### config.mk
export PLATFORM = ihp-sg13g2
export DESIGN_NAME = sc_reg_lfsr
export DESIGN_NICKNAME = d
export VERILOG_FILES = /design/src/rtl/sc_reg_lfsr_pkg.sv /design/src/rtl/sc_lfsr_next.sv /design/src/rtl/sc_reg_lfsr.sv
export SDC_FILE = /design/constraint.sdc
export NUM_CORES = 1
export LEC_CHECK = 0
export BUFFER_PORTS_ARGS = -buffer_cell sg13g2_buf_2
export CELL_PAD_IN_SITES_DETAIL_PLACEMENT = 0
export CELL_PAD_IN_SITES_GLOBAL_PLACEMENT = 2
export CORE_UTILIZATION = 27
export DETAILED_ROUTE_END_ITERATION = 10
export HOLD_SLACK_MARGIN = 0.02
export PLACE_DENSITY = 0.61
export SETUP_SLACK_MARGIN = 0.05
export SLEW_MARGIN = 30
export SYNTH_ARGS = -nofsm -noshare
export SYNTH_HDL_FRONTEND = slang
export SYNTH_HIERARCHICAL = 1
export SYNTH_SLANG_ARGS = --single-unit
### constraint.sdc
create_clock -name SC_RegLFSR_CLOCK_50 -period 1.3 [get_ports SC_RegLFSR_CLOCK_50]
set_input_delay 0.13 -clock SC_RegLFSR_CLOCK_50 [delete_from_list [all_inputs] [get_ports SC_RegLFSR_CLOCK_50]]
set_output_delay 0.13 -clock SC_RegLFSR_CLOCK_50 [all_outputs]
set_load 0.005 [all_outputs]
### src/rtl/sc_reg_lfsr_pkg.sv
// sc_reg_lfsr shared types and constants.
// FSM/mode encodings plus default LFSR constants.
package sc_reg_lfsr_pkg;

  typedef enum logic {
    ST_IDLE  = 1'b0,
    ST_BURST = 1'b1
  } lfsr_state_e;

  typedef enum logic {
    MODE_FIB = 1'b0,
    MODE_GAL = 1'b1
  } lfsr_mode_e;

  localparam logic [7:0]  TAPS_W8  = 8'hB8;
  localparam logic [7:0]  POLY_W8  = 8'h1D;
  localparam logic [7:0]  SEED_W8  = 8'h01;

  localparam logic [15:0] TAPS_W16 = 16'hB400;
  localparam logic [15:0] POLY_W16 = 16'h100B;
  localparam logic [15:0] SEED_W16 = 16'h0001;

  localparam logic [31:0] TAPS_W32 = 32'h8020_0003;
  localparam logic [31:0] POLY_W32 = 32'h0000_00C5;
  localparam logic [31:0] SEED_W32 = 32'h0000_0001;

endpackage

### src/rtl/sc_lfsr_next.sv
// sc_lfsr_next: one LFSR step, Fibonacci or Galois.
// Pure combinational next-state function.
module sc_lfsr_next
  import sc_reg_lfsr_pkg::*;
#(
  parameter int         W    = 8,
  parameter logic [W-1:0] TAPS = 8'hB8,
  parameter logic [W-1:0] POLY = 8'h1D
) (
  input  logic [W-1:0] state_i,
  input  lfsr_mode_e   mode_i,
  output logic [W-1:0] next_o
);

  // select feedback structure by mode
  always_comb begin
    next_o = {state_i[W-2:0], ^(state_i & TAPS)};
    if (mode_i == MODE_GAL) begin
      next_o = {state_i[W-2:0], 1'b0}
             ^ ({W{state_i[W-1]}} & POLY);
    end
  end

endmodule

### src/rtl/sc_reg_lfsr.sv
// sc_reg_lfsr: LFSR random source with step/run/burst.
// Holds the FSM, burst counter, seed reference and flags.
module sc_reg_lfsr
  import sc_reg_lfsr_pkg::*;
#(
  parameter int RegLFSR_DATAWIDTH = 8,
  parameter logic [RegLFSR_DATAWIDTH-1:0] RegLFSR_TAPS = 8'hB8,
  parameter logic [RegLFSR_DATAWIDTH-1:0] RegLFSR_POLY = 8'h1D,
  parameter logic [RegLFSR_DATAWIDTH-1:0] RegLFSR_SEED = 8'h01
) (
  input  logic                         SC_RegLFSR_CLOCK_50,
  input  logic                         SC_RegLFSR_RESET_InLow,
  input  logic [RegLFSR_DATAWIDTH-1:0] SC_RegLFSR_seed_InBUS,
  input  logic                         SC_RegLFSR_load_In,
  input  logic                         SC_RegLFSR_mode_In,
  input  logic                         SC_RegLFSR_step_In,
  input  logic                         SC_RegLFSR_run_In,
  input  logic                         SC_RegLFSR_burstStart_In,
  input  logic [7:0]                   SC_RegLFSR_burstLen_InBUS,
  output logic [RegLFSR_DATAWIDTH-1:0] SC_RegLFSR_data_OutBUS,
  output logic                         SC_RegLFSR_valid_Out,
  output logic                         SC_RegLFSR_busy_Out,
  output logic                         SC_RegLFSR_done_Out,
  output logic                         SC_RegLFSR_zeroSeed_Out,
  output logic                         SC_RegLFSR_period_Out
);

  localparam int W = RegLFSR_DATAWIDTH;

  lfsr_state_e fsm_q, fsm_d;
  lfsr_mode_e  mode_q, mode_d;
  logic [W-1:0] data_q, data_d;
  logic [W-1:0] ref_q, ref_d;
  logic [W-1:0] next_w;
  logic [W-1:0] load_val;
  logic [7:0]   cnt_q, cnt_d;
  logic valid_q, valid_d;
  logic done_q, done_d;
  logic zero_q, zero_d;
  logic period_q, period_d;
  logic do_step;

  sc_lfsr_next #(
    .W    (W),
    .TAPS (RegLFSR_TAPS),
    .POLY (RegLFSR_POLY)
  ) u_next (
    .state_i (data_q),
    .mode_i  (mode_q),
    .next_o  (next_w)
  );

  // FSM, load/step decisions and flag next-values
  always_comb begin
    fsm_d    = fsm_q;
    mode_d   = mode_q;
    data_d   = data_q;
    ref_d    = ref_q;
    cnt_d    = cnt_q;
    zero_d   = zero_q;
    done_d   = 1'b0;
    do_step  = 1'b0;
    load_val = SC_RegLFSR_seed_InBUS;
    if (SC_RegLFSR_seed_InBUS == '0) begin
      load_val = RegLFSR_SEED;
    end
    if (SC_RegLFSR_load_In) begin
      fsm_d  = ST_IDLE;
      cnt_d  = 8'd0;
      data_d = load_val;
      ref_d  = load_val;
      mode_d = lfsr_mode_e'(SC_RegLFSR_mode_In);
      zero_d = (SC_RegLFSR_seed_InBUS == '0);
    end else begin
      unique case (fsm_q)
        ST_IDLE: begin
          if (SC_RegLFSR_burstStart_In) begin
            cnt_d = SC_RegLFSR_burstLen_InBUS;
            if (SC_RegLFSR_burstLen_InBUS == 8'd0) begin
              done_d = 1'b1;
            end else begin
              fsm_d = ST_BURST;
            end
          end else if (SC_RegLFSR_step_In || SC_RegLFSR_run_In) begin
            do_step = 1'b1;
          end
        end
        ST_BURST: begin
          do_step = 1'b1;
          cnt_d   = cnt_q - 8'd1;
          if (cnt_q == 8'd1) begin
            fsm_d  = ST_IDLE;
            done_d = 1'b1;
          end
        end
        default: fsm_d = ST_IDLE;
      endcase
    end
    if (do_step) begin
      data_d = next_w;
    end
    valid_d  = do_step;
    period_d = do_step && (next_w == ref_q);
  end

  // state and flag registers, async active-low reset
  always_ff @(posedge SC_RegLFSR_CLOCK_50 or negedge SC_RegLFSR_RESET_InLow) begin
    if (!SC_RegLFSR_RESET_InLow) begin
      fsm_q    <= ST_IDLE;
      mode_q   <= MODE_FIB;
      data_q   <= RegLFSR_SEED;
      ref_q    <= RegLFSR_SEED;
      cnt_q    <= 8'd0;
      valid_q  <= 1'b0;
      done_q   <= 1'b0;
      zero_q   <= 1'b0;
      period_q <= 1'b0;
    end else begin
      fsm_q    <= fsm_d;
      mode_q   <= mode_d;
      data_q   <= data_d;
      ref_q    <= ref_d;
      cnt_q    <= cnt_d;
      valid_q  <= valid_d;
      done_q   <= done_d;
      zero_q   <= zero_d;
      period_q <= period_d;
    end
  end

  assign SC_RegLFSR_data_OutBUS  = data_q;
  assign SC_RegLFSR_valid_Out    = valid_q;
  assign SC_RegLFSR_busy_Out     = (fsm_q == ST_BURST);
  assign SC_RegLFSR_done_Out     = done_q;
  assign SC_RegLFSR_zeroSeed_Out = zero_q;
  assign SC_RegLFSR_period_Out   = period_q;

endmodule

### ihp-sg13g2_excerpts/config.mk
# Excerpt of ihp-sg13g2/config.mk
# A value set with ?= is a default, which the design's own settings replace.
export DONT_USE_CELLS += \
sg13g2_lgcp_1 \
sg13g2_sighold \
sg13g2_slgcp_1 \
sg13g2_dfrbp_2
export CORE_MARGIN ?= 17.5
export PLACE_DENSITY ?= 0.65
export MIN_ROUTING_LAYER    ?= Metal2
export MAX_ROUTING_LAYER    ?= Metal5
### ihp-sg13g2_excerpts/tech.lef
# Excerpt of ihp-sg13g2/lef/sg13g2_tech.lef
LAYER Metal2
  TYPE ROUTING ;
  DIRECTION VERTICAL ;
  PITCH 0.48 ;
  WIDTH 0.20 ;
END Metal2
LAYER Metal3
  TYPE ROUTING ;
  DIRECTION HORIZONTAL ;
  PITCH 0.42 ;
  WIDTH 0.20 ;
END Metal3
LAYER Metal4
  TYPE ROUTING ;
  DIRECTION VERTICAL ;
  PITCH 0.48 ;
  WIDTH 0.20 ;
END Metal4
LAYER Metal5
  TYPE ROUTING ;
  DIRECTION HORIZONTAL ;
  PITCH 0.42 ;
  WIDTH 0.20 ;
END Metal5
# Excerpt of ihp-sg13g2/lef/sg13g2_stdcell.lef
SITE CoreSite
  CLASS CORE ;
  SIZE 0.48 BY 3.78 ;
END CoreSite
### ihp-sg13g2_excerpts/setRC.tcl
# Excerpt of ihp-sg13g2/setRC.tcl
# Resistance in kohm and capacitance in pF, per um of wire. Final timing uses extracted values instead.
set_layer_rc -layer Metal2 -resistance 2.53519E-03 -capacitance 1.69121E-04
set_layer_rc -layer Metal3 -resistance 1.54329E-03 -capacitance 1.82832E-04
set_layer_rc -layer Metal4 -resistance 6.31424E-04 -capacitance 1.66454E-04
set_layer_rc -layer Metal5 -resistance 6.84051E-04 -capacitance 8.57431E-05
set_wire_rc -signal -resistance 2.07259E-03 -capacitance 1.73072E-04
set_wire_rc -clock -resistance 2.48603E-03 -capacitance 1.44812E-04
### ihp-sg13g2_excerpts/cells.lib
/* An excerpt, not the whole library; the values are those that the flow read. It holds, for a
   selection of cell families, the type with the most total area after synthesis of run 1. It also
   covers part of the worst setup path after synthesis of run 1. Some of that path's arcs have their
   delay table, with only the index points near the path's slews and loads. Where several tables fit
   an arc's edges, the slowest sets its delay; tables that set no delay on this path are left out.
   Other cells, attributes and tables are omitted. */
/* ihp-sg13g2/lib/sg13g2_stdcell_typ_1p20V_25C.lib */
library (sg13g2_stdcell_typ_1p20V_25C) {
  delay_model : table_lookup;
  capacitive_load_unit (1,pf);
  leakage_power_unit : "1pW";
  time_unit : "1ns";
  voltage_unit : "1V";
  nom_temperature : 25;
  nom_voltage : 1.2;
  operating_conditions (sg13g2_stdcell_typ_1p20V_25C) {
    process : 1;
    temperature : 25;
    voltage : 1.2;
  }
  lu_table_template (TIMING_DELAY_7x7ds1) {
    variable_1 : input_net_transition;
    variable_2 : total_output_net_capacitance;
  }
  cell (sg13g2_and3_1) {
    area : 12.7008;
    pin (X) {
      direction : "output";
      function : "(A*B*C)";
      timing () {
        related_pin : "B";
        timing_sense : positive_unate;
        timing_type : combinational;
        cell_rise (TIMING_DELAY_7x7ds1) {
          index_1 ("0.0966, 0.174, 0.3294");
          index_2 ("0.001, 0.0234, 0.039");
          values ( \
            "0.129781, 0.205969, 0.250111", \
            "0.152556, 0.230409, 0.27465", \
            "0.186527, 0.267492, 0.311633" \
          );
        }
      }
    }
    pin (A) {
      direction : "input";
      capacitance : 0.00253572;
      rise_capacitance : 0.0025286;
      fall_capacitance : 0.00254283;
    }
    pin (B) {
      direction : "input";
      capacitance : 0.00251441;
      rise_capacitance : 0.00255653;
      fall_capacitance : 0.00247229;
    }
    pin (C) {
      direction : "input";
      capacitance : 0.00252248;
      rise_capacitance : 0.00257661;
      fall_capacitance : 0.00246835;
    }
  }
  cell (sg13g2_dfrbpq_1) {
    area : 48.9888;
    cell_leakage_power : 510.516;
    pin (Q) {
      direction : "output";
      function : "IQ";
      timing () {
        related_pin : "CLK";
        timing_sense : non_unate;
        timing_type : rising_edge;
        cell_rise (TIMING_DELAY_7x7ds1) {
          index_1 ("0.0186, 0.0966");
          index_2 ("0.001, 0.0234, 0.039");
          values ( \
            "0.156312, 0.221556, 0.264872", \
            "0.193883, 0.259702, 0.303134" \
          );
        }
      }
    }
    pin (CLK) {
      direction : "input";
      capacitance : 0.00276968;
      rise_capacitance : 0.00296935;
      fall_capacitance : 0.00253673;
    }
    pin (D) {
      direction : "input";
      capacitance : 0.00141962;
      rise_capacitance : 0.00140953;
      fall_capacitance : 0.00142972;
    }
    pin (RESET_B) {
      direction : "input";
      capacitance : 0.00508666;
      rise_capacitance : 0.00509659;
      fall_capacitance : 0.00507838;
    }
    ff (IQ,IQN) {
      clear : "RESET_B'";
      clocked_on : "CLK";
      next_state : "D";
    }
  }
  cell (sg13g2_mux2_1) {
    area : 18.144;
    cell_leakage_power : 246.339;
    pin (X) {
      direction : "output";
      function : "(!S*A0)+(S*A1)";
      timing () {
        related_pin : "S";
        timing_sense : negative_unate;
        timing_type : combinational;
        when : "(A0 * !A1)";
        cell_fall (TIMING_DELAY_7x7ds1) {
          index_1 ("0.0186, 0.0966");
          index_2 ("0.001, 0.0234");
          values ( \
            "0.138607, 0.204684", \
            "0.171992, 0.237997" \
          );
        }
      }
    }
    pin (A0) {
      direction : "input";
      capacitance : 0.00278055;
      rise_capacitance : 0.00282301;
      fall_capacitance : 0.00273808;
    }
    pin (A1) {
      direction : "input";
      capacitance : 0.00288461;
      rise_capacitance : 0.0029269;
      fall_capacitance : 0.00284232;
    }
    pin (S) {
      direction : "input";
      capacitance : 0.00505031;
      rise_capacitance : 0.00509659;
      fall_capacitance : 0.00500403;
    }
  }
  cell (sg13g2_nor4_1) {
    area : 10.8864;
    cell_leakage_power : 99.7618;
    pin (Y) {
      direction : "output";
      function : "!(A+B+C+D)";
      timing () {
        related_pin : "D";
        timing_sense : negative_unate;
        timing_type : combinational;
        cell_rise (TIMING_DELAY_7x7ds1) {
          index_1 ("0.0186, 0.0966");
          index_2 ("0.001, 0.0234");
          values ( \
            "0.0712824, 0.340684", \
            "0.0957404, 0.36616" \
          );
        }
      }
    }
    pin (A) {
      direction : "input";
      capacitance : 0.00298675;
      rise_capacitance : 0.0029524;
      fall_capacitance : 0.00302109;
    }
    pin (B) {
      direction : "input";
      capacitance : 0.003003;
      rise_capacitance : 0.00299387;
      fall_capacitance : 0.00301212;
    }
    pin (C) {
      direction : "input";
      capacitance : 0.00297233;
      rise_capacitance : 0.00298617;
      fall_capacitance : 0.00295848;
    }
    pin (D) {
      direction : "input";
      capacitance : 0.00283259;
      rise_capacitance : 0.00292446;
      fall_capacitance : 0.00274073;
    }
  }
  cell (sg13g2_o21ai_1) {
    area : 9.072;
    cell_leakage_power : 126.64;
    pin (Y) {
      direction : "output";
      function : "!((A1+A2)*B1)";
    }
    pin (A1) {
      direction : "input";
      capacitance : 0.00337155;
      rise_capacitance : 0.00346418;
      fall_capacitance : 0.00327892;
    }
    pin (A2) {
      direction : "input";
      capacitance : 0.0033406;
      rise_capacitance : 0.00352754;
      fall_capacitance : 0.00315366;
    }
    pin (B1) {
      direction : "input";
      capacitance : 0.00320963;
      rise_capacitance : 0.00329962;
      fall_capacitance : 0.00311964;
    }
  }
  cell (sg13g2_xor2_1) {
    area : 14.5152;
    cell_leakage_power : 184.817;
    pin (X) {
      direction : "output";
      function : "(A^B)";
    }
    pin (A) {
      direction : "input";
      capacitance : 0.00574527;
      rise_capacitance : 0.00581365;
      fall_capacitance : 0.00567688;
    }
    pin (B) {
      direction : "input";
      capacitance : 0.00513561;
      rise_capacitance : 0.00521677;
      fall_capacitance : 0.00505445;
    }
  }
}
# After elaboration in Yosys (flattened, before gate mapping)
# Index checks and enable logic that the tools add are counted.
# op_classes
n_reduce_logical	6
n_shift	0
muxes	21
add_sub_neg	1
mul	0
div	0
bitwise	2
n_eq_ne	3
order_cmp	0
# op_table
op	count
$mux W8	6
$logic_not A8 Y1	2
$pmux W8 S2	1
$mux W1	11
$eq A8 B1 Y1 const B	1
$eq A8 B8 Y1	1
$reduce_xor A8 Y1	1
$sub A8 B1 Y8 const B	1
$xor A8 B5 Y8	1
$pmux W1 S2	3
$ne A3 B3 Y1 const B	1
$reduce_bool A2 Y1	1
$logic_and A1 B1 Y1	1
$logic_or A1 B1 Y1	1
$not A1 Y1	1
# word_totals
reg_bits	30
latch_bits	0
ram_bits	0
output_inout_bits	13
mem_bits_ro	0
mem_count	0

# Logic depth before layout (Yosys ltp)
# Gate-level depths: netlist of run 1.
# logic_depth
word_depth	6
ltp_mapped	6
ltp_nobuf	6

# Hierarchy
# The synthesis of run 1 kept the hierarchy.
# modules_own_cells
mod	cells_each	area_per_inst_um2	seq_area_each_um2	n_inst
sc_reg_lfsr	141	2830.5	1469.7	1
sc_lfsr_next	13	147.0	0.0	1

# Worst setup path before layout of run 1
# OpenSTA, ideal clock, no wires.
# synth_timing
path_type	reg-to-reg
start	register data_q[4] (netlist: SC_RegLFSR_data_OutBUS[4])
end	register period_q (netlist: SC_RegLFSR_period_Out)
arrival_ns	0.915
t_required_ns	1.182
setup_slack_ns	0.267
synth_period_minus_slack_ns	1.033
n_path_buf	0
setup_ns	0.118
path_stages_with_launch	7
path_cell_list	dfrbpq_1 > xnor2_1 > mux2_1 > xor2_1 > xnor2_1 > nor4_1 > and3_1
# synth_via
elab_chain_len	4
# synth_rtl
item	line	text
from (decl)	sc_reg_lfsr.sv:32	logic [W-1:0] data_q, data_d;
from (signal assigned)	sc_reg_lfsr.sv:111	data_q <= RegLFSR_SEED;
from (signal assigned)	sc_reg_lfsr.sv:121	data_q <= data_d;
$reduce_xor A8 Y1	sc_lfsr_next.sv:17	next_o = {state_i[W-2:0], ^(state_i & TAPS)};
$mux W8	sc_lfsr_next.sv:18	if (mode_i == MODE_GAL) begin
via next_w[0]	sc_reg_lfsr.sv:34	logic [W-1:0] next_w;
$eq A8 B8 Y1	sc_reg_lfsr.sv:103	period_d = do_step && (next_w == ref_q);
$logic_and A1 B1 Y1	sc_reg_lfsr.sv:103	
via period_d	sc_reg_lfsr.sv:40	logic period_q, period_d;
to (signal assigned)	sc_reg_lfsr.sv:127	period_q <= period_d;
to (decl)	sc_reg_lfsr.sv:40	
# The timed path passes the listed nets, and every way through them passes these cells.
# A chain may end at the register's enable or synchronous reset.

# Worst setup path in the final report of run 1
# layout_timing
start	register data_q[5] (netlist: SC_RegLFSR_data_OutBUS[5])
end	register period_q (netlist: SC_RegLFSR_period_Out)
# Same word-level chain as after synthesis.

# Use of the excerpt's cells after synthesis of run 1
# synth_cell_usage
cell_type	count	area_um2
dfrbpq_1	30	1469.7
mux2_1	29	526.2
xor2_1	10	145.2
o21ai_1	14	127.0
nor4_1	8	87.1
and3_1	2	25.4
other types (20)	61	596.9
total	154	2977.4

# Worst setup path after synthesis of run 1, arc by arc
# OpenSTA, ideal clock, no wires.
# synth_launch
path_type	reg-to-reg
launch_clk_at_ns	0.0000
# synth_path_arcs
cell_type	arc	edge_in_out	in_slew_ns	load_pF	arc_delay_ns
dfrbpq_1	CLK to Q	rise to rise	0.0000	0.0158	0.1903
xnor2_1	A to Y	rise to rise	0.0738	0.0051	0.1074
mux2_1	S to X	rise to fall	0.0798	0.0050	0.1768
xor2_1	B to X	fall to fall	0.0411	0.0079	0.1089
xnor2_1	B to Y	fall to fall	0.0707	0.0027	0.1005
nor4_1	D to Y	fall to rise	0.0396	0.0026	0.0966
and3_1	B to X	rise to rise	0.1083	0.0014	0.1346
# synth_path_end
arrival_ns	0.9151
t_required_ns	1.1819
setup_slack_ns	0.2668

==> results of run 1 <==
[worst max-delay path, delay by kind of cell, from the launching register on]
kind / cells / cell delay [ns]
xor gates and xnor gates: 3 / 0.36
DFF: 1 / 0.22
muxes: 1 / 0.19
and+or+nand+nor: 2 / 0.25
[worst max path at each step]
stage | start | end | slack [ns] | cells past startpoint
2_1_floorplan | SC_RegLFSR_data_OutBUS[4] | SC_RegLFSR_period_Out | 0.27 | 6
3_3_place_gp | SC_RegLFSR_data_OutBUS[5] | SC_RegLFSR_period_Out | 0.14 | 6
3_5_place_dp | SC_RegLFSR_data_OutBUS[5] | SC_RegLFSR_period_Out | 0.15 | 6
4_1_cts | SC_RegLFSR_data_OutBUS[5] | SC_RegLFSR_period_Out | 0.13 | 6
5_1_grt | SC_RegLFSR_data_OutBUS[5] | SC_RegLFSR_period_Out | 0.08 | 6
6_report | SC_RegLFSR_data_OutBUS[5] | SC_RegLFSR_period_Out | 0.17 | 6
[logic make-up (layout without fill, tap and decap cells)]
kind of cell | after synthesis | count (layout)
buffers and inverters | 18 | 67
multiplexers | 29 | 29
flip-flops | 30 | 30
XOR/XNOR | 18 | 18
AND/OR/NAND/NOR | 37 | 37
AO/OA/AOI/OAI | 22 | 22
[Yosys cell counts]
cell and number:
dfrbpq_1 30, mux2_1 29, o21ai_1 14, xor2_1 10, nand2_1 9, nor4_1 8, xnor2_1 8, a21oi_1 7
buf_1 5, inv_1 5, nor2_1 5, buf_2 4, nand3b_1 3, nor3_1 3, and2_1 2, and3_1 2
a21o_1 1, buf_4 1, buf_8 1, inv_2 1, inv_4 1, nand3_1 1, nand4_1 1, nor2b_1 1
nor2b_2 1, nor4_2 1
[where the power goes]
part	total [mW]	switching, mW	internal [mW]
combinational	0.407	0.174	0.233
clock	0.473	0.216	0.257
sequential	1.43	0.0689	1.36
total	2.31	0.459	1.85
[metal layers]
metal / global-route usage / wire (µm)
Metal2: 0.106 / 3060
Metal3: 0.0701 / 2670
Metal4: 0 / 0
Metal5: 0 / 0
[sequential cells by signal (all words and copies together), names as in the netlist]
register	count
SC_RegLFSR_data_OutBUS	8
cnt_q	8
ref_q	8
SC_RegLFSR_busy_Out	1
SC_RegLFSR_done_Out	1
SC_RegLFSR_period_Out	1
SC_RegLFSR_valid_Out	1
SC_RegLFSR_zeroSeed_Out	1
mode_q	1
[cell type report]
type	instances	area, µm²
Clock buffer	9	131
Clock inverter	2	10.9
Fill cell	720	7230
Inverter	7	45.4
Multi-Input combinational cell	106	1350
Sequential cell	30	1470
Timing Repair Buffer	49	437
[what timing repair did]
action,CTS,global route
gates resized for setup,0,2
hold buffers,0,0
endpoints found under the setup margin,0,1
setup buffers,0,0
==> impl_metrics.yaml, run 1 <==
sta:
  period_share: 0.869
  worst_pin_slew_ns: 0.322
  hold_violations: 0
  maxSlewViolCount: 0
  setup_viol: 0
  holdWs_ns: 0.112
  rsz0062_at_grt: "false"
  fmax_mhz: 886
  post-route-min-period_ns: 1.13
  final.setup.worst_slack_ns: 0.171
  drv_fanout: 0
  setup-tns-final_ns: 0
  skew_ns: 0.00274
  relSlewSlack: 0.872
place:
  dpl.cell_count: 192
  gp_congestion: 0.489
  hpwl_um: 4620
  place_ws_ns: 0.145
  place_area_mm2: 0.00330
  port_buffers: 35
pwr:
  leakagePower_nw: 464
  power.total_mw: 2.31
  ir_drop_v: 0.00739
  power.density_mw_per_mm2: 670
worst_hold_path:
  worst_hold_path.endpoint: "mode_q"
  worstHoldStart: "SC_RegLFSR_mode_In"
  hold_class: "in2reg"
  whs_path_depth: 2
yosys:
  synth_fp_nets: 177
  synth-xor-area-share: 0.0878
  synth_simple_gate_area_frac: 0.121
  synth_area_per_cell_um2: 19.3
  synth_compound_area_frac: 0.0683
  synth_seq_area_share: 0.494
  yosysTopAreaCellShare: 0.494
  synth_mux_area_frac: 0.177
  synthTopCellsByArea: "dfrbpq_1 (49%), mux2_1 (18%), xor2_1 (4.9%), o21ai_1 (4.3%), xnor2_1 (3.9%)"
  synth_cells: 154
  synth_area_mm2: 0.00298
  yosysTopAreaCell: "dfrbpq_1"
  ys_types: 26
  yosysWarnings: 4
  synth_seq_cells: 30
  synth_comb_area_leader: "multiplexers"
global_routing:
  antenna_found_initial: 0
  grt_pass1_vias: 1374
  grt_pass1_wl_um: 9010
  grt_max_degree: 9
  gr-total-overflow: 0
  track_usage: 0.0429
clocking:
  cts_root_buf: "buf_4"
  cts_tree: "done"
  insertion_delay_ns: 0.22
  path_clk_slew_ns: 0.04
  cts.sinks: 30
  cts-buffers-inserted: 9
  htreeDepth: 3
  cts_buffer_depth: 2
critical_path:
  ff2ff_setup_slack_ns: 0.17
  worst-path-max-fanout: 5
  crit_path_end_kind: "flip-flop"
  cp_common_cell: "xnor2_1"
  slowest_stage: "dfrbpq_2"
  cp-start-kind: "flip-flop"
  arrival_ns: 1.23
  path_class: "reg2reg"
  r2r-start: "SC_RegLFSR_data_OutBUS[5]"
  r2r_cells: 6
  cpPeakStageDelay_ns: 0.22
  crit_required_ns: 1.40
  rr_endpoint: "SC_RegLFSR_period_Out"
  crit_chain: "xnor2_1 > mux2_1 > xor2_1 > xnor2_1 > nor4_1 > and3_1"
route:
  vias_per_cell: 6.16
  firstDrtPassIters: 3
  wl_per_cell_um: 28.2
  drc: 0
  drt-initial-drc-count: 21
  ant_nets: 0
  totalWireLength_um: 5730
  vias: 1251
layout:
  design_area_mm2: 0.00345
  final_nets: 226
  area_growth_pct: 15.8
  instances_no_fill: 203
  drive_above_1_share: 0.256
  final_cell_mix: "buf_2 (36), mux2_1 (29), dfrbpq_1 (28)"
  fin_util: 0.323
  final_common_cell: "buf_2"
  diodes: 0
floorplanning:
  start_util: 0.279
  die_w_um: 140
  boundaryPins: 36
  die_h_um: 140
  tapCellCount: 0
  rows: 27
  core_mm2: 0.0107
  fp.dieArea_mm2: 0.0196
outcome:
  outcome: "completed"
job:
  cap_violations: 0
No activity file was read; power rests on OpenSTA's default activity.
==> run 2: changes to the inputs <==
CELL_PAD_IN_SITES_DETAIL_PLACEMENT = unset   (was 0)
CELL_PAD_IN_SITES_GLOBAL_PLACEMENT = unset   (was 2)
PLACE_DENSITY = 0.45   (was 0.61)
==> run 2 against run 1 <==
Compared with the run above:
- sequential share of layout area up 0.12 points
- critical endpoint unchanged
- global-route usage up 0.15 points
- cell area down 0.53%
==> impl_metrics.yaml, run 2 (synthesis results as in run 1) <==
global_routing:
  track_usage: 0.0444
  grt_pass1_vias: 1345
  grt_pass1_wl_um: 9300
  antenna_found_initial: 0
  grt_max_degree: 9
  gr-total-overflow: 0
layout:
  diodes: 0
  fill_cells: 728
  drive_above_1_share: 0.246
  area_growth_pct: 15.2
  design_area_mm2: 0.00343
  final_cell_mix: "buf_2 (37), dfrbpq_1 (30), mux2_1 (29)"
  final_nets: 226
  final_common_cell: "buf_2"
route:
  ant_nets: 0
  drt-initial-drc-count: 79
  firstDrtPassIters: 4
  totalWireLength_um: 5960
  vias_per_cell: 6.11
  drc: 0
  vias: 1241
  wl_per_cell_um: 29.3
floorplanning:
  rows: 27
  boundaryPins: 36
  start_util: 0.279
  die_w_um: 140
  fp.dieArea_mm2: 0.0196
  tapCellCount: 0
  core_mm2: 0.0107
  die_h_um: 140
job:
  cap_violations: 0
place:
  gp_congestion: 0.501
  hpwl_um: 4780
  place_ws_ns: 0.178
  place_area_mm2: 0.00329
  port_buffers: 35
clocking:
  postCtsResizedCells: 0
  cts_tree: "done"
  cts_hold_buf: 0
  cts.sinks: 30
  post-cts-setup-buffer-count: 0
  cts_buffer_depth: 2
  path_clk_slew_ns: 0.04
  cts-buffers-inserted: 9
  htreeDepth: 3
  cts_root_buf: "buf_4"
  insertion_delay_ns: 0.22
critical_path:
  path_class: "reg2reg"
  rr_endpoint: "SC_RegLFSR_period_Out"
  ff2ff_setup_slack_ns: 0.16
  cp-startpoint: "SC_RegLFSR_data_OutBUS[4]"
  cp-endpoint: "SC_RegLFSR_period_Out"
  r2r-start: "SC_RegLFSR_data_OutBUS[4]"
  crit_path_end_kind: "flip-flop"
  cp-start-kind: "flip-flop"
  arrival_ns: 1.25
  crit_required_ns: 1.41
  r2r_cells: 6
  worst-path-max-fanout: 5
sta:
  hold_violations: 0
  setup-tns-final_ns: 0
  relSlewSlack: 0.895
  skew_ns: 0.00391
  maxSlewViolCount: 0
  post-route-min-period_ns: 1.14
  final.setup.worst_slack_ns: 0.163
  fmax_mhz: 879
  setup_viol: 0
  rsz0062_at_grt: "false"
  worst_pin_slew_ns: 0.262
  period_share: 0.875
  drv_fanout: 0
outcome:
  outcome: "completed"
pwr:
  power.total_mw: 2.32
  ir_drop_v: 0.00351
  power.density_mw_per_mm2: 675
  leakagePower_nw: 465
worst_hold_path:
  hold_class: "in2reg"
[run 2: worst min-delay path by stage]
stage | from | end | slack [ns] | cells after the start
after global placement | SC_RegLFSR_zeroSeed_Out | SC_RegLFSR_zeroSeed_Out | 0.29 | 2
final | SC_RegLFSR_mode_In | mode_q | 0.1 | 2
after floorplan | SC_RegLFSR_RESET_InLow | SC_RegLFSR_busy_Out | 0.23 | 0
after detailed placement | SC_RegLFSR_zeroSeed_Out | SC_RegLFSR_zeroSeed_Out | 0.30 | 2
after CTS | SC_RegLFSR_mode_In | mode_q | 0.09 | 2
after global routing | SC_RegLFSR_mode_In | mode_q | 0.08 | 2
[run 2: cell type report]
type | count | area (µm²) | share of cell area
flip-flops and latches | 30 | 1470 | 0.428
multi-input cells | 106 | 1350 | 0.394
repair buffers | 49 | 423 | 0.123
clock buffers | 9 | 131 | 0.0381
inverters | 7 | 45.4 | 0.0132
clock inverters | 2 | 10.9 | 0.00317
[run 2: stage by stage]
stage               hold slack [ns]  utilization  cells
floorplan                     0.227            -    154
global route                 0.0751        0.321    203
detailed placement            0.302        0.308    192
CTS                          0.0883        0.321    203
finish                       0.0962        0.321    203
global placement              0.288        0.308    192
[run 2: per-layer routing]
metal,vias to the layer above,wire length [µm],track usage
Metal2,562,3300,0.114
Metal3,19,2590,0.0688
Metal5,-,0,0
Metal4,0,72,0
Metal1,660,-,-
[run 2: critical path, cell delays in order, from the launching register on]
cell	delay (ns)
dfrbpq_1	0.24
xnor2_1	0.13
mux2_1	0.19
xor2_1	0.12
xnor2_1	0.11
nor4_1	0.11
and3_1	0.14
[run 2: where the power goes]
part / total (mW) / switching, mW / internal, mW
Sequential: 1.42 / 0.0656 / 1.36
Combinational: 0.408 / 0.179 / 0.229
Clock: 0.484 / 0.227 / 0.257
Total: 2.32 / 0.472 / 1.84
==> run 3: changes to the inputs <==
PLACE_DENSITY = 0.46   (was 0.45)
clock period = 1 ns   (was 1.3 ns; I/O delays follow)
==> run 3 against run 2 <==
Compared with the run above:
- the flow now finishes with violations (negative setup slack)
- core utilization increased by 1.6 points
- combinational power increased by 48%
- power increased by 36%
- maximum frequency increased by 12%
- highest routed layer unchanged
- first-iteration DRC count decreased by 18%
- sequential power increased by 30%
- critical path depth unchanged
- global-route usage decreased by 0.098 points
==> impl_metrics.yaml, run 3 (synthesis results as in run 1) <==
outcome:
  outcome: "complete, but fails checks"
  violations: "negative setup slack"
layout:
  area_growth_pct: 21.1
  diodes: 0
  multiInputGateArea_mm2: 0.00137
  final_cell_mix: "buf_2 (36), buf_1 (31), mux2_1 (29)"
  final_nets: 240
  final_common_cell: "buf_2"
  fill_cells: 707
  drive_above_1_share: 0.252
  regArea_mm2: 0.00148
clocking:
  cts_root_buf: "buf_4"
  path_clk_slew_ns: 0.04
  cts_tree: "done"
  cts-buffers-inserted: 9
  insertion_delay_ns: 0.22
  cts.sinks: 30
  htreeDepth: 3
  cts_hold_buf: 0
  cts_buffer_depth: 2
critical_path:
  path_class: "reg2reg"
  cpPeakStageDelay_ns: 0.19
  cp_common_cell: "xnor2_1"
  crit_path_end_kind: "flip-flop"
  rr_endpoint: "SC_RegLFSR_period_Out"
  crit_chain: "xnor2_1 > mux2_1 > xor2_1 > xnor2_1 > nor4_2 > and3_1"
  cp-start-kind: "flip-flop"
  cp-startpoint: "SC_RegLFSR_data_OutBUS[5]"
  r2r_cells: 6
  worst-path-max-fanout: 2
  r2r-start: "SC_RegLFSR_data_OutBUS[5]"
  ff2ff_setup_slack_ns: -0.02
  cp-endpoint: "SC_RegLFSR_period_Out"
  arrival_ns: 1.13
  crit_required_ns: 1.11
  slowest_stage: "dfrbpq_2"
place:
  port_buffers: 35
  hpwl_um: 4540
  gp_congestion: 0.494
floorplanning:
  tapCellCount: 0
  start_util: 0.279
  boundaryPins: 36
  rows: 27
  die_w_um: 140
  die_h_um: 140
  core_mm2: 0.0107
  fp.dieArea_mm2: 0.0196
pwr:
  ir_drop_v: 0.00453
  power.total_mw: 3.14
  leakagePower_nw: 457
  power.density_mw_per_mm2: 872
sta:
  fmax_mhz: 982
  drv_fanout: 0
  period_share: 1.02
  setup-tns-final_ns: -0.0188
  relSlewSlack: 0.902
  post-route-min-period_ns: 1.02
  final.setup.worst_slack_ns: -0.0188
  skew_ns: 0.00655
  hold_violations: 0
  rsz0062_at_grt: "true"
  setup_viol: 1
  maxSlewViolCount: 0
  worst_pin_slew_ns: 0.245
global_routing:
  grt_pass1_wl_um: 8950
  grt_pass1_vias: 1354
  grt_max_degree: 9
  antenna_found_initial: 0
  track_usage: 0.0434
  gr-total-overflow: 0
route:
  vias_per_cell: 5.68
  drc: 0
  totalWireLength_um: 5750
  drt-initial-drc-count: 65
  vias: 1260
  ant_nets: 0
  wl_per_cell_um: 25.9
  firstDrtPassIters: 4
worst_hold_path:
  hold_class: "in2reg"
job:
  cap_violations: 0
-- run 3: final cells by class --
class | count | share of cell area
Sequential cell | 30 | 0.410
Multi-Input combinational cell | 106 | 0.379
Timing Repair Buffer | 63 | 0.149
Clock buffer | 14 | 0.0463
Inverter | 7 | 0.0126
Clock inverter | 2 | 0.00302
-- run 3: repair_timing --
item | in CTS | in global routing
resized for setup | 0 | 5
endpoints found under the setup margin | 3 | 10
setup buffers | 0 | 1
pin swaps | 0 | 1
-- run 3: worst max-delay path, delay by kind of cell, from the launching register on --
family	cells	cell delay (ns)
xor+xnor	3	0.32
mux	1	0.18
flops	1	0.19
simple gates	2	0.21
-- run 3: worst min path at each step --
stage / slack, ns / start / cells after the start / end
floorplan: 0.20 / SC_RegLFSR_RESET_InLow / 0 / SC_RegLFSR_busy_Out
global placement: 0.29 / SC_RegLFSR_zeroSeed_Out / 2 / SC_RegLFSR_zeroSeed_Out
detailed placement: 0.29 / SC_RegLFSR_zeroSeed_Out / 2 / SC_RegLFSR_zeroSeed_Out
CTS: 0.06 / SC_RegLFSR_mode_In / 2 / mode_q
global route: 0.06 / SC_RegLFSR_mode_In / 2 / mode_q
finish: 0.08 / SC_RegLFSR_mode_In / 2 / mode_q
-- run 3: stage by stage --
step           std cells  area [µm²]  hold slack [ns]   util  setup slack (ns)
4_1_cts              221        3580           0.0581  0.335           -0.0395
3_5_place_dp         205        3400            0.290  0.318           -0.0278
3_3_place_gp         205        3400            0.286  0.318           -0.0126
2_1_floorplan        154        2980            0.197      -          -0.00377
5_1_grt              222        3610           0.0552  0.338           -0.0825
6_report             222        3610           0.0777  0.338           -0.0188
-- run 3: power breakdown --
group	switching, mW	internal [mW]
Clock	0.307	0.390
Combinational	0.266	0.338
Sequential	0.0691	1.77
-- run 3: metal layers --
layer | wire length (µm) | GRT usage
Metal2 | 3050 | 0.108
Metal3 | 2640 | 0.0703
Metal4 | 68 | 0
Metal5 | 0 | 0
